`config.mk`:
```
export PLATFORM = asap7
export DESIGN_NAME = instr_prefetch_buf
export DESIGN_NICKNAME = d
export VERILOG_FILES = /design/src/rtl/instr_fetch_pkg.sv /design/src/rtl/instr_fifo.sv /design/src/rtl/instr_prefetch_buf.sv
export SDC_FILE = /design/constraint.sdc
export NUM_CORES = 1
export LEC_CHECK = 0
export BUFFER_PORTS_ARGS = -buffer_cell BUFx2_ASAP7_75t_R
export CAP_MARGIN = 20
export CORE_MARGIN = 1
export CORE_UTILIZATION = 38
export CORNER = BC
export DETAILED_ROUTE_END_ITERATION = 8
export GPL_ROUTABILITY_DRIVEN = 0
export GPL_TIMING_DRIVEN = 0
export SKIP_CTS_REPAIR_TIMING = 1
export SYNTH_ARGS = -nofsm -noshare
export SYNTH_HDL_FRONTEND = slang
export SYNTH_SLANG_ARGS = --single-unit
```
`constraint.sdc`:
```
# times in ps, capacitances in fF
create_clock -name clk -period 395 [get_ports clk]
set_input_delay 118.5 -clock clk [delete_from_list [all_inputs] [get_ports clk]]
set_output_delay 118.5 -clock clk [all_outputs]
set_load 2 [all_outputs]
```
`src/rtl/instr_fetch_pkg.sv`:
```
// Shared types and constants for the instruction prefetch front-end.
package instr_fetch_pkg;

  localparam int unsigned INSTR_WIDTH = 32;
  localparam int unsigned WORD_BYTES  = INSTR_WIDTH / 8;
  localparam int unsigned OFFS_BITS   = $clog2(WORD_BYTES);

  // Fetch control state; kept as plain constants for legacy tool flows.
  typedef logic [0:0] fetch_state_t;
  localparam fetch_state_t IDLE  = 1'b0;
  localparam fetch_state_t FETCH = 1'b1;

  // FIFO payload for the default 8-bit address configuration.
  typedef struct packed {
    logic [7:0]             pc;
    logic [INSTR_WIDTH-1:0] instr;
  } fifo_entry_t;

endpackage

```
`src/rtl/instr_fifo.sv`:
```
// Synchronous FIFO with flush; push and pop may occur in the same cycle.
module instr_fifo
  import instr_fetch_pkg::*;
#(
  parameter int unsigned DEPTH   = 4,
  parameter type         entry_t = fifo_entry_t,
  localparam int unsigned PTR_W  = $clog2(DEPTH)
) (
  input  logic         clk,
  input  logic         rst,
  input  logic         push,
  input  entry_t       wdata,
  input  logic         pop,
  input  logic         flush,
  output entry_t       head,
  output logic [PTR_W:0] level,
  output logic         full,
  output logic         empty
);

  entry_t           mem_q [DEPTH];
  logic [PTR_W-1:0] wr_ptr_q, rd_ptr_q;
  logic [PTR_W:0]   cnt_q;
  logic             do_push, do_pop;

  assign empty = (cnt_q == '0);
  assign full  = (cnt_q == (PTR_W+1)'(DEPTH));
  assign do_pop  = pop & ~empty & ~flush;
  // A full FIFO can still accept a push when the head leaves in the same cycle.
  assign do_push = push & (~full | do_pop) & ~flush;

  // Pointer and occupancy bookkeeping; flush drops everything.
  always_ff @(posedge clk or posedge rst) begin
    if (rst) begin
      wr_ptr_q <= '0;
      rd_ptr_q <= '0;
      cnt_q    <= '0;
    end else if (flush) begin
      wr_ptr_q <= '0;
      rd_ptr_q <= '0;
      cnt_q    <= '0;
    end else begin
      if (do_push) wr_ptr_q <= wr_ptr_q + PTR_W'(1);
      if (do_pop)  rd_ptr_q <= rd_ptr_q + PTR_W'(1);
      cnt_q <= cnt_q + (PTR_W+1)'(do_push) - (PTR_W+1)'(do_pop);
    end
  end

  // Payload storage; needs no reset since empty entries are never presented.
  always_ff @(posedge clk) begin
    if (do_push) mem_q[wr_ptr_q] <= wdata;
  end

  assign head  = mem_q[rd_ptr_q];
  assign level = cnt_q;

endmodule

```
`src/rtl/instr_prefetch_buf.sv`:
```
// Instruction prefetch buffer: sequential RAM reads into a FIFO, branch flush/squash.
module instr_prefetch_buf
  import instr_fetch_pkg::*;
#(
  parameter int unsigned           ADDR_WIDTH = 8,
  parameter int unsigned           DATA_WIDTH = 32,
  parameter int unsigned           DEPTH      = 4,
  parameter logic [ADDR_WIDTH-1:0] BOOT_ADDR  = '0,
  localparam int unsigned          LVL_W      = $clog2(DEPTH) + 1
) (
  input  logic                  clk,
  input  logic                  rst_i,
  input  logic                  fetch_en_i,
  input  logic                  branch_i,
  input  logic [ADDR_WIDTH-1:0] branch_addr_i,
  input  logic                  ready_i,
  output logic                  valid_o,
  output logic [DATA_WIDTH-1:0] instr_o,
  output logic [ADDR_WIDTH-1:0] pc_o,
  output logic                  mem_en_o,
  output logic [ADDR_WIDTH-1:0] mem_addr_o,
  input  logic [DATA_WIDTH-1:0] mem_rdata_i,
  output logic [LVL_W-1:0]      level_o
);

  typedef struct packed {
    logic [ADDR_WIDTH-1:0] pc;
    logic [DATA_WIDTH-1:0] instr;
  } entry_t;

  fetch_state_t          state_q, state_d;
  logic [ADDR_WIDTH-1:0] fetch_pc_q, fetch_pc_d, tag_q, tgt, mem_addr;
  logic                  inflight_q, issue_ok, room, mem_en;
  logic [LVL_W-1:0]      level, occupancy;
  logic                  full, empty, push, pop;
  entry_t                head, wdata;

  assign tgt = {branch_addr_i[ADDR_WIDTH-1:OFFS_BITS], {OFFS_BITS{1'b0}}};

  // Fetch FSM; entering FETCH issues in the same cycle so the first read is not delayed.
  always_comb begin
    state_d  = state_q;
    issue_ok = 1'b0;
    case (state_q)
      IDLE: begin
        if (fetch_en_i) begin
          state_d  = FETCH;
          issue_ok = 1'b1;
        end
      end
      FETCH: begin
        if (fetch_en_i) issue_ok = 1'b1;
        else            state_d  = IDLE;
      end
      default: state_d = IDLE;
    endcase
  end

  // Reserve a slot for the read in flight so its data always has room.
  assign occupancy = level + LVL_W'(inflight_q);
  assign room      = (occupancy < LVL_W'(DEPTH));

  // Issue decision and next fetch pc; a branch overrides everything and ignores occupancy.
  always_comb begin
    mem_en     = 1'b0;
    mem_addr   = fetch_pc_q;
    fetch_pc_d = fetch_pc_q;
    if (branch_i) begin
      mem_addr   = tgt;
      fetch_pc_d = tgt;
      if (issue_ok) begin
        mem_en     = 1'b1;
        fetch_pc_d = tgt + ADDR_WIDTH'(WORD_BYTES);
      end
    end else if (issue_ok && room) begin
      mem_en     = 1'b1;
      fetch_pc_d = fetch_pc_q + ADDR_WIDTH'(WORD_BYTES);
    end
  end

  // Control state and the pc tag of the outstanding read.
  always_ff @(posedge clk or posedge rst_i) begin
    if (rst_i) begin
      state_q    <= IDLE;
      fetch_pc_q <= BOOT_ADDR;
      inflight_q <= 1'b0;
      tag_q      <= BOOT_ADDR;
    end else begin
      state_q    <= state_d;
      fetch_pc_q <= fetch_pc_d;
      inflight_q <= mem_en;
      if (mem_en) tag_q <= mem_addr;
    end
  end

  // A branch squashes the returning read by simply not pushing it.
  assign push  = inflight_q & ~branch_i;
  assign pop   = ~empty & ready_i & ~branch_i;
  assign wdata = '{pc: tag_q, instr: mem_rdata_i};

  instr_fifo #(
    .DEPTH   (DEPTH),
    .entry_t (entry_t)
  ) u_fifo (
    .clk   (clk),
    .rst   (rst_i),
    .push  (push),
    .wdata (wdata),
    .pop   (pop),
    .flush (branch_i),
    .head  (head),
    .level (level),
    .full  (full),
    .empty (empty)
  );

  // Reset must silence the RAM even though the enable is combinational.
  assign mem_en_o   = mem_en & ~rst_i;
  assign mem_addr_o = mem_addr;
  assign valid_o    = ~empty;
  assign instr_o    = empty ? '0 : head.instr;
  assign pc_o       = empty ? fetch_pc_q : head.pc;
  assign level_o    = level;

  logic unused_full;
  assign unused_full = full;

endmodule
```
==> flow_metrics.py, run 1 <==
metrics = {
    "synth": {
        "ys_top_cells_by_count": "DFFHQNx1 (156), AO21x1 (137), NAND2x1 (102)",
        "seq_area_frac_synth": 0.4328,
        "synth.avg_cell_area_um2": 0.1280,
        "synth_async_sr_flop_share": 0.1186,
        "syn_inst": 965,
        "ys_ff_latch": 177,
        "synth_flop_cell": "DFFHQNx1",
        "synth_area_leaders": "DFFHQNx1 (37%), AO21x1 (9.7%), OA211x2 (7.3%), NAND2x1 (7.2%), DFFASRHQNx1 (6.4%)",
        "yosysTopAreaCellShare": 0.3683,
        "yosys_warnings": 1,
        "synth_top_area_cell": "DFFHQNx1",
        "netlist_area_um2": 123.5,
        "synth_most_common_cell": "DFFHQNx1",
        "ys_types": 32,
    },
    "timing": {
        "maxSlewViolCount": 0,
        "hold_slack_ps": 36.27,
        "hold_violations": 0,
        "setup_tns_ps": 0,
        "clock_skew_ps": 4.265,
        "setup_viol": 0,
        "rsz0062_at_grt": "false",
        "timing.max_slew.rel_slack": 0.5536,
        "worst_slew_pin_slew_ps": 142.8,
        "fin_crit_ps": 383.6,
        "fin_crit_sh": 0.9711,
        "finalWorstSetupSlack_ps": 11.40,
        "timing.fmax_ghz": 2.607,
    },
    "clock_network": {
        "clk_latency_ps": 64,
        "h-tree-depth": 4,
        "cts_root_buffer": "BUFx4",
        "clk_pin_slew_ps": 14,
        "numCtsBuffers": 17,
        "numClockSinks": 177,
        "tritoncts": "built",
        "clock_path_buffers": 2,
    },
    "global_route": {
        "grt_pass1_vias": 7804,
        "grt_pass1_wl_um": 4243,
        "track_usage": 0.08415,
        "grt_overflow": 0,
        "grt_max_degree": 23,
    },
    "critical_path": {
        "path_cells": "BUFx2 -> BUFx2 -> OA211x2 -> OA21x2 -> BUFx2 -> BUFx2",
        "slowest_delay_ps": 56,
        "rr_worst_depth": 11,
        "worstSetupPathType": "flip-flop to output port",
        "crit_top_cell": "BUFx2",
        "cp-start-kind": "flip-flop",
        "required_ps": 277,
        "r2r-start": "u_fifo.level[2]",
        "r2r-end": "u_fifo.level[2]",
        "critPathCaptureType": "output port",
        "cp_slowest_cell": "DFFASRHQNx1",
        "worstPathMaxFanout": 10,
        "setup.reg_to_reg.worst_slack_ps": 117,
        "cp.arrival_ps": 265,
    },
    "layout": {
        "antennaDiodeCount": 0,
        "layout.cells.non_filler": 1243,
        "multi_input_area_um2": 59.19,
        "fillers": 1653,
        "final_layout_size_suffix_gt1_frac": 0.3708,
        "ff_latch_area_um2": 53.45,
        "area_delta_synth_final_pct": 15.32,
        "final_nets": 1144,
    },
    "routing": {
        "vias_per_cell": 6.964,
        "wl_um": 2788,
        "wl_per_cell_um": 2.243,
        "wl_m4_um": 180,
        "drc": 0,
        "drt_first_pass_iters": 4,
        "ant_nets": 0,
        "m2_length_um": 1191,
        "wl_m3_um": 1357,
        "drtIter0Drc": 207,
        "vias": 8656,
    },
    "min_path": {
        "hold_class": "flip-flop to flip-flop",
        "whs_path_depth": 1,
        "min_to": "u_fifo.mem_q[2][39]",
        "worstHoldStart": "u_fifo.mem_q[2][39]",
    },
    "place": {
        "portBuffers": 92,
        "placed_cells": 1210,
        "post-place-ws_ps": 33.46,
        "dp_hpwl_um": 1916,
    },
    "power": {
        "pwr-share-comb": 0.404,
        "p_leak_nw": 89.86,
        "power_mw": 3.498,
        "p_sw_mw": 1.142,
        "p_clk_frac": 0.196,
        "power_density_mw_per_mm2": 24560,
        "p_int_mw": 2.355,
        "vdd_drop_max_v": 0.005976,
        "swShare": 0.3266,
        "seq_power_share": 0.400,
    },
    "flow_run": {
        "cap_violations": 0,
    },
    "floorplanning": {
        "die_h_um": 20.03,
        "dieArea_um2": 401.1,
        "initial_core_util": 0.3854,
        "io_pins": 98,
        "core_area_um2": 320.4,
        "die_x_um": 20.03,
        "num_rows": 66,
    },
    "status": {
        "status": "finished clean",
    },
}
==> worst max-delay path: cells and delay by family, from the launching register on <==
| kind | cells | cell delay [ps] |
|---|---|---|
| AO/OA/AOI/OAI | 2 | 53 |
| buffers and inverters | 4 | 88 |
| flip-flops | 1 | 56 |
==> per-layer routing <==
metal,part of all wire,track usage,vias to the layer above
M1,-,-,3424
M2,0.43,0.2018,4783
M3,0.49,0.1686,389
M4,0.065,0.01853,60
M5,0.022,0.01994,0
M6,0,0,0
M7,0,0,-
==> cell families after synthesis <==
kind of cell,Yosys count,synth area share
compound gates,300,0.2454
simple gates,295,0.2114
flops,177,0.4328
buf+inv,174,0.08724
xor+xnor,16,0.02078
other cells,2,0.0007083
fa+ha+maj,1,0.001653
==> through the flow <==
step	area, um2	util
after floorplan	124.4	-
after global placement	135.0	0.4212
after detailed placement	135.0	0.4212
after CTS	142.2	0.4439
after global routing	142.4	0.4445
final	142.4	0.4445
==> placed cells by master (no fill, tap or decap), types with 2 or more instances in the layout <==
cell,Yosys,layout
INVx1,98,97
AO221x1,2,2
AND3x1,50,50
NAND2x2,2,2
BUFx6f,4,5
TIELOx1,1,2
BUFx3,19,22
OR2x2,3,3
OA211x2,77,77
TIEHIx1,1,21
DFFHQNx1,156,156
AOI21x1,18,18
DFFASRHQNx1,21,21
XNOR2x2,15,15
AO21x1,137,137
NAND2x1,102,102
CKINVDCx6p67,0,2
BUFx12f,2,2
AO21x2,3,3
INVx6,0,3
AND2x4,2,2
BUFx24,0,3
OAI21x1,2,2
NOR2x1,75,75
AND2x2,49,49
BUFx2,51,140
AND4x1,3,3
INVx5,0,2
OA21x2,58,58
OR3x1,8,8
BUFx10,0,16
CKINVDCx5p33,0,3
==> state kept, by name (all words and copies together) (netlist names) <==
signal,cells
fetch_pc_q,6
u_fifo.mem_q,156
tag_q,7
u_fifo.wr_ptr_q,2
u_fifo.level,3
inflight_q,1
u_fifo.rd_ptr_q,2
==> worst max path at each step <==
| stage | startpoint | endpoint | slack, ps |
|---|---|---|---|
| after floorplan | branch_i | mem_en_o | 75 |
| after global placement | branch_i | mem_en_o | 33 |
| after detailed placement | branch_i | mem_en_o | 33 |
| after CTS | u_fifo.level[1] | pc_o[1] | -4 |
| after global routing | u_fifo.rd_ptr_q[1] | pc_o[1] | 3 |
| final | u_fifo.rd_ptr_q[1] | pc_o[1] | 11 |
==> power by group through the flow <==
| stage | Sequential, mW | Clock, mW | Combinational [mW] |
|---|---|---|---|
| after floorplan | 1.41 | 0 | 1.14 |
| after global placement | 1.42 | 0 | 1.40 |
| after detailed placement | 1.43 | 0 | 1.41 |
| after CTS | 1.40 | 0.693 | 1.41 |
| after global routing | 1.41 | 0.713 | 1.48 |
| final | 1.40 | 0.686 | 1.41 |
==> final cells by class <==
| cell class | instances | share of cell area |
|---|---|---|
| Sequential cell | 177 | 0.3753 |
| Timing Repair Buffer | 93 | 0.04811 |
| Clock buffer | 22 | 0.03532 |
| Clock inverter | 10 | 0.01556 |
| Tap cell | 132 | 0.02702 |
| Tie cell | 23 | 0.007063 |
| Multi-Input combinational cell | 612 | 0.4156 |
| Buffer | 76 | 0.04586 |
| Inverter | 98 | 0.03020 |
Power figures use the tool's default switching activity.
==> inputs of run 2 (changes only) <==
==> constraint.sdc (replaced) <==
# times in ps, capacitances in fF
create_clock -name clk -period 395 [get_ports clk]
set_input_delay 59.25 -clock clk [delete_from_list [all_inputs] [get_ports clk]]
set_output_delay 59.25 -clock clk [all_outputs]
set_load 2 [all_outputs]
==> flow_metrics.py, run 2 (synthesis gave the netlist of run 1 again) <==
metrics = {
    "critical_path": {
        "r2r-start": "u_fifo.level[1]",
        "cp.arrival_ps": 275,
        "required_ps": 336,
        "r2r-end": "u_fifo.level[2]",
        "setup.reg_to_reg.worst_slack_ps": 97,
        "rr_worst_depth": 10,
        "crit_path_end": "pc_o[1]",
        "critPathCaptureType": "output port",
        "worstPathMaxFanout": 10,
        "cp-start-kind": "flip-flop",
        "cp-startpoint": "u_fifo.level[1]",
        "worstSetupPathType": "flip-flop to output port",
    },
    "power": {
        "power_density_mw_per_mm2": 24550,
        "vdd_drop_max_v": 0.005977,
        "swShare": 0.3268,
        "p_leak_nw": 89.48,
        "seq_power_share": 0.401,
        "p_clk_frac": 0.197,
        "pwr-share-comb": 0.403,
        "p_int_mw": 2.351,
        "p_sw_mw": 1.141,
    },
    "timing": {
        "setup_tns_ps": 0,
        "timing.fmax_ghz": 2.994,
        "rsz0062_at_grt": "false",
        "worst_slew_pin_slew_ps": 142.0,
        "fin_crit_ps": 334.0,
        "setup_viol": 0,
        "hold_violations": 0,
        "fin_crit_sh": 0.8457,
        "timing.max_slew.rel_slack": 0.5561,
        "clock_skew_ps": 4.229,
        "maxSlewViolCount": 0,
    },
    "clock_network": {
        "h-tree-depth": 4,
        "tritoncts": "built",
        "cts_root_buffer": "BUFx4",
        "numClockSinks": 177,
        "clock_path_buffers": 2,
        "clk_pin_slew_ps": 16,
        "numCtsBuffers": 17,
        "clk_latency_ps": 64,
    },
    "routing": {
        "ant_nets": 0,
        "wl_um": 2782,
        "vias": 8640,
        "drtIter0Drc": 214,
        "vias_per_cell": 6.957,
        "wl_per_cell_um": 2.240,
        "drc": 0,
        "drt_first_pass_iters": 4,
    },
    "layout": {
        "final_cell_area_um2": 142.2,
        "largest_register_ffs": 156,
        "final_layout_size_suffix_gt1_frac": 0.3694,
        "fillers": 1657,
        "final_nets": 1143,
        "area_delta_synth_final_pct": 15.16,
        "top_regs": "u_fifo.mem_q: 156 flops, tag_q: 7 flops, fetch_pc_q: 6 flops",
        "top_register": "u_fifo.mem_q",
        "layout_common_cells": "DFFHQNx1 (156), BUFx2 (143), AO21x1 (137)",
        "antennaDiodeCount": 0,
        "final_common_cell": "DFFHQNx1",
    },
    "place": {
        "dp_hpwl_um": 1916,
        "portBuffers": 92,
        "dpl-instance-area_um2": 135.0,
    },
    "floorplanning": {
        "num_rows": 66,
        "die_h_um": 20.03,
        "io_pins": 98,
        "dieArea_um2": 401.1,
        "die_x_um": 20.03,
        "core_area_um2": 320.4,
        "initial_core_util": 0.3854,
    },
    "min_path": {
        "hold_class": "primary input to flip-flop",
    },
    "flow_run": {
        "cap_violations": 0,
    },
    "global_route": {
        "grt_pass1_wl_um": 4243,
        "grt_max_degree": 23,
        "track_usage": 0.08415,
        "grt_overflow": 0,
        "grt_pass1_vias": 7804,
    },
    "status": {
        "status": "finished clean",
    },
}
## run 2: critical path, cell delays in order, from the launching register on
cell,delay (ps)
DFFASRHQNx1,62
AND3x1,36
INVx1,27
BUFx2,33
OA21x2,20
BUFx2,14
BUFx2,14
## run 2: worst min-delay path by stage
stage	endpoint	startpoint	slack (ps)	cells after the start
5_1_grt	u_fifo.mem_q[2][24]	mem_rdata_i[24]	6	2
3_5_place_dp	u_fifo.mem_q[2][39]	u_fifo.mem_q[2][39]	36	1
4_1_cts	u_fifo.mem_q[2][24]	mem_rdata_i[24]	7	2
2_1_floorplan	u_fifo.mem_q[2][39]	u_fifo.mem_q[2][39]	35	1
3_3_place_gp	u_fifo.mem_q[2][39]	u_fifo.mem_q[2][39]	36	1
6_report	u_fifo.mem_q[2][6]	mem_rdata_i[6]	10	2
## run 2: final cells by class
cell class                      instances  area (um2)  area share
Tap cell                              132       3.849     0.02706
Inverter                               98       4.287     0.03014
Buffer                                 76       6.488     0.04562
Timing Repair Buffer                   92       6.707     0.04716
Sequential cell                       177       53.45      0.3758
Multi-Input combinational cell        612       59.19      0.4162
Clock buffer                           22       5.030     0.03537
Clock inverter                         10       2.216     0.01558
Tie cell                               23       1.006    0.007073
## run 2: metrics by stage
| step | hold WS (ps) | power, mW | setup slack [ps] | instances | util |
|---|---|---|---|---|---|
| 4_1_cts | 7.390 | 3.508 | 55.30 | 1242 | 0.4439 |
| 5_1_grt | 5.801 | 3.604 | 50.26 | 1242 | 0.4439 |
| 6_report | 10.16 | 3.492 | 60.95 | 1242 | 0.4439 |
| 3_3_place_gp | 35.85 | 2.826 | 99.04 | 1210 | 0.4212 |
| 2_1_floorplan | 34.64 | 2.551 | 128.1 | 986 | - |
| 3_5_place_dp | 36.09 | 2.831 | 98.09 | 1210 | 0.4212 |
## run 2: routing by layer
layer	GRT usage	vias to the layer above	routed length, um
M7	0	-	0
M6	0	0	0
M5	0.01994	0	60
M4	0.01853	58	189
M3	0.1686	417	1349
M2	0.2018	4743	1182
M1	-	3422	-
## run 2: power by group through the flow
stage,Sequential [mW],Combinational [mW],Clock (mW)
after floorplan,1.41,1.14,0
after global placement,1.42,1.40,0
after detailed placement,1.43,1.41,0
after CTS,1.40,1.41,0.693
after global routing,1.42,1.48,0.713
final,1.40,1.41,0.686
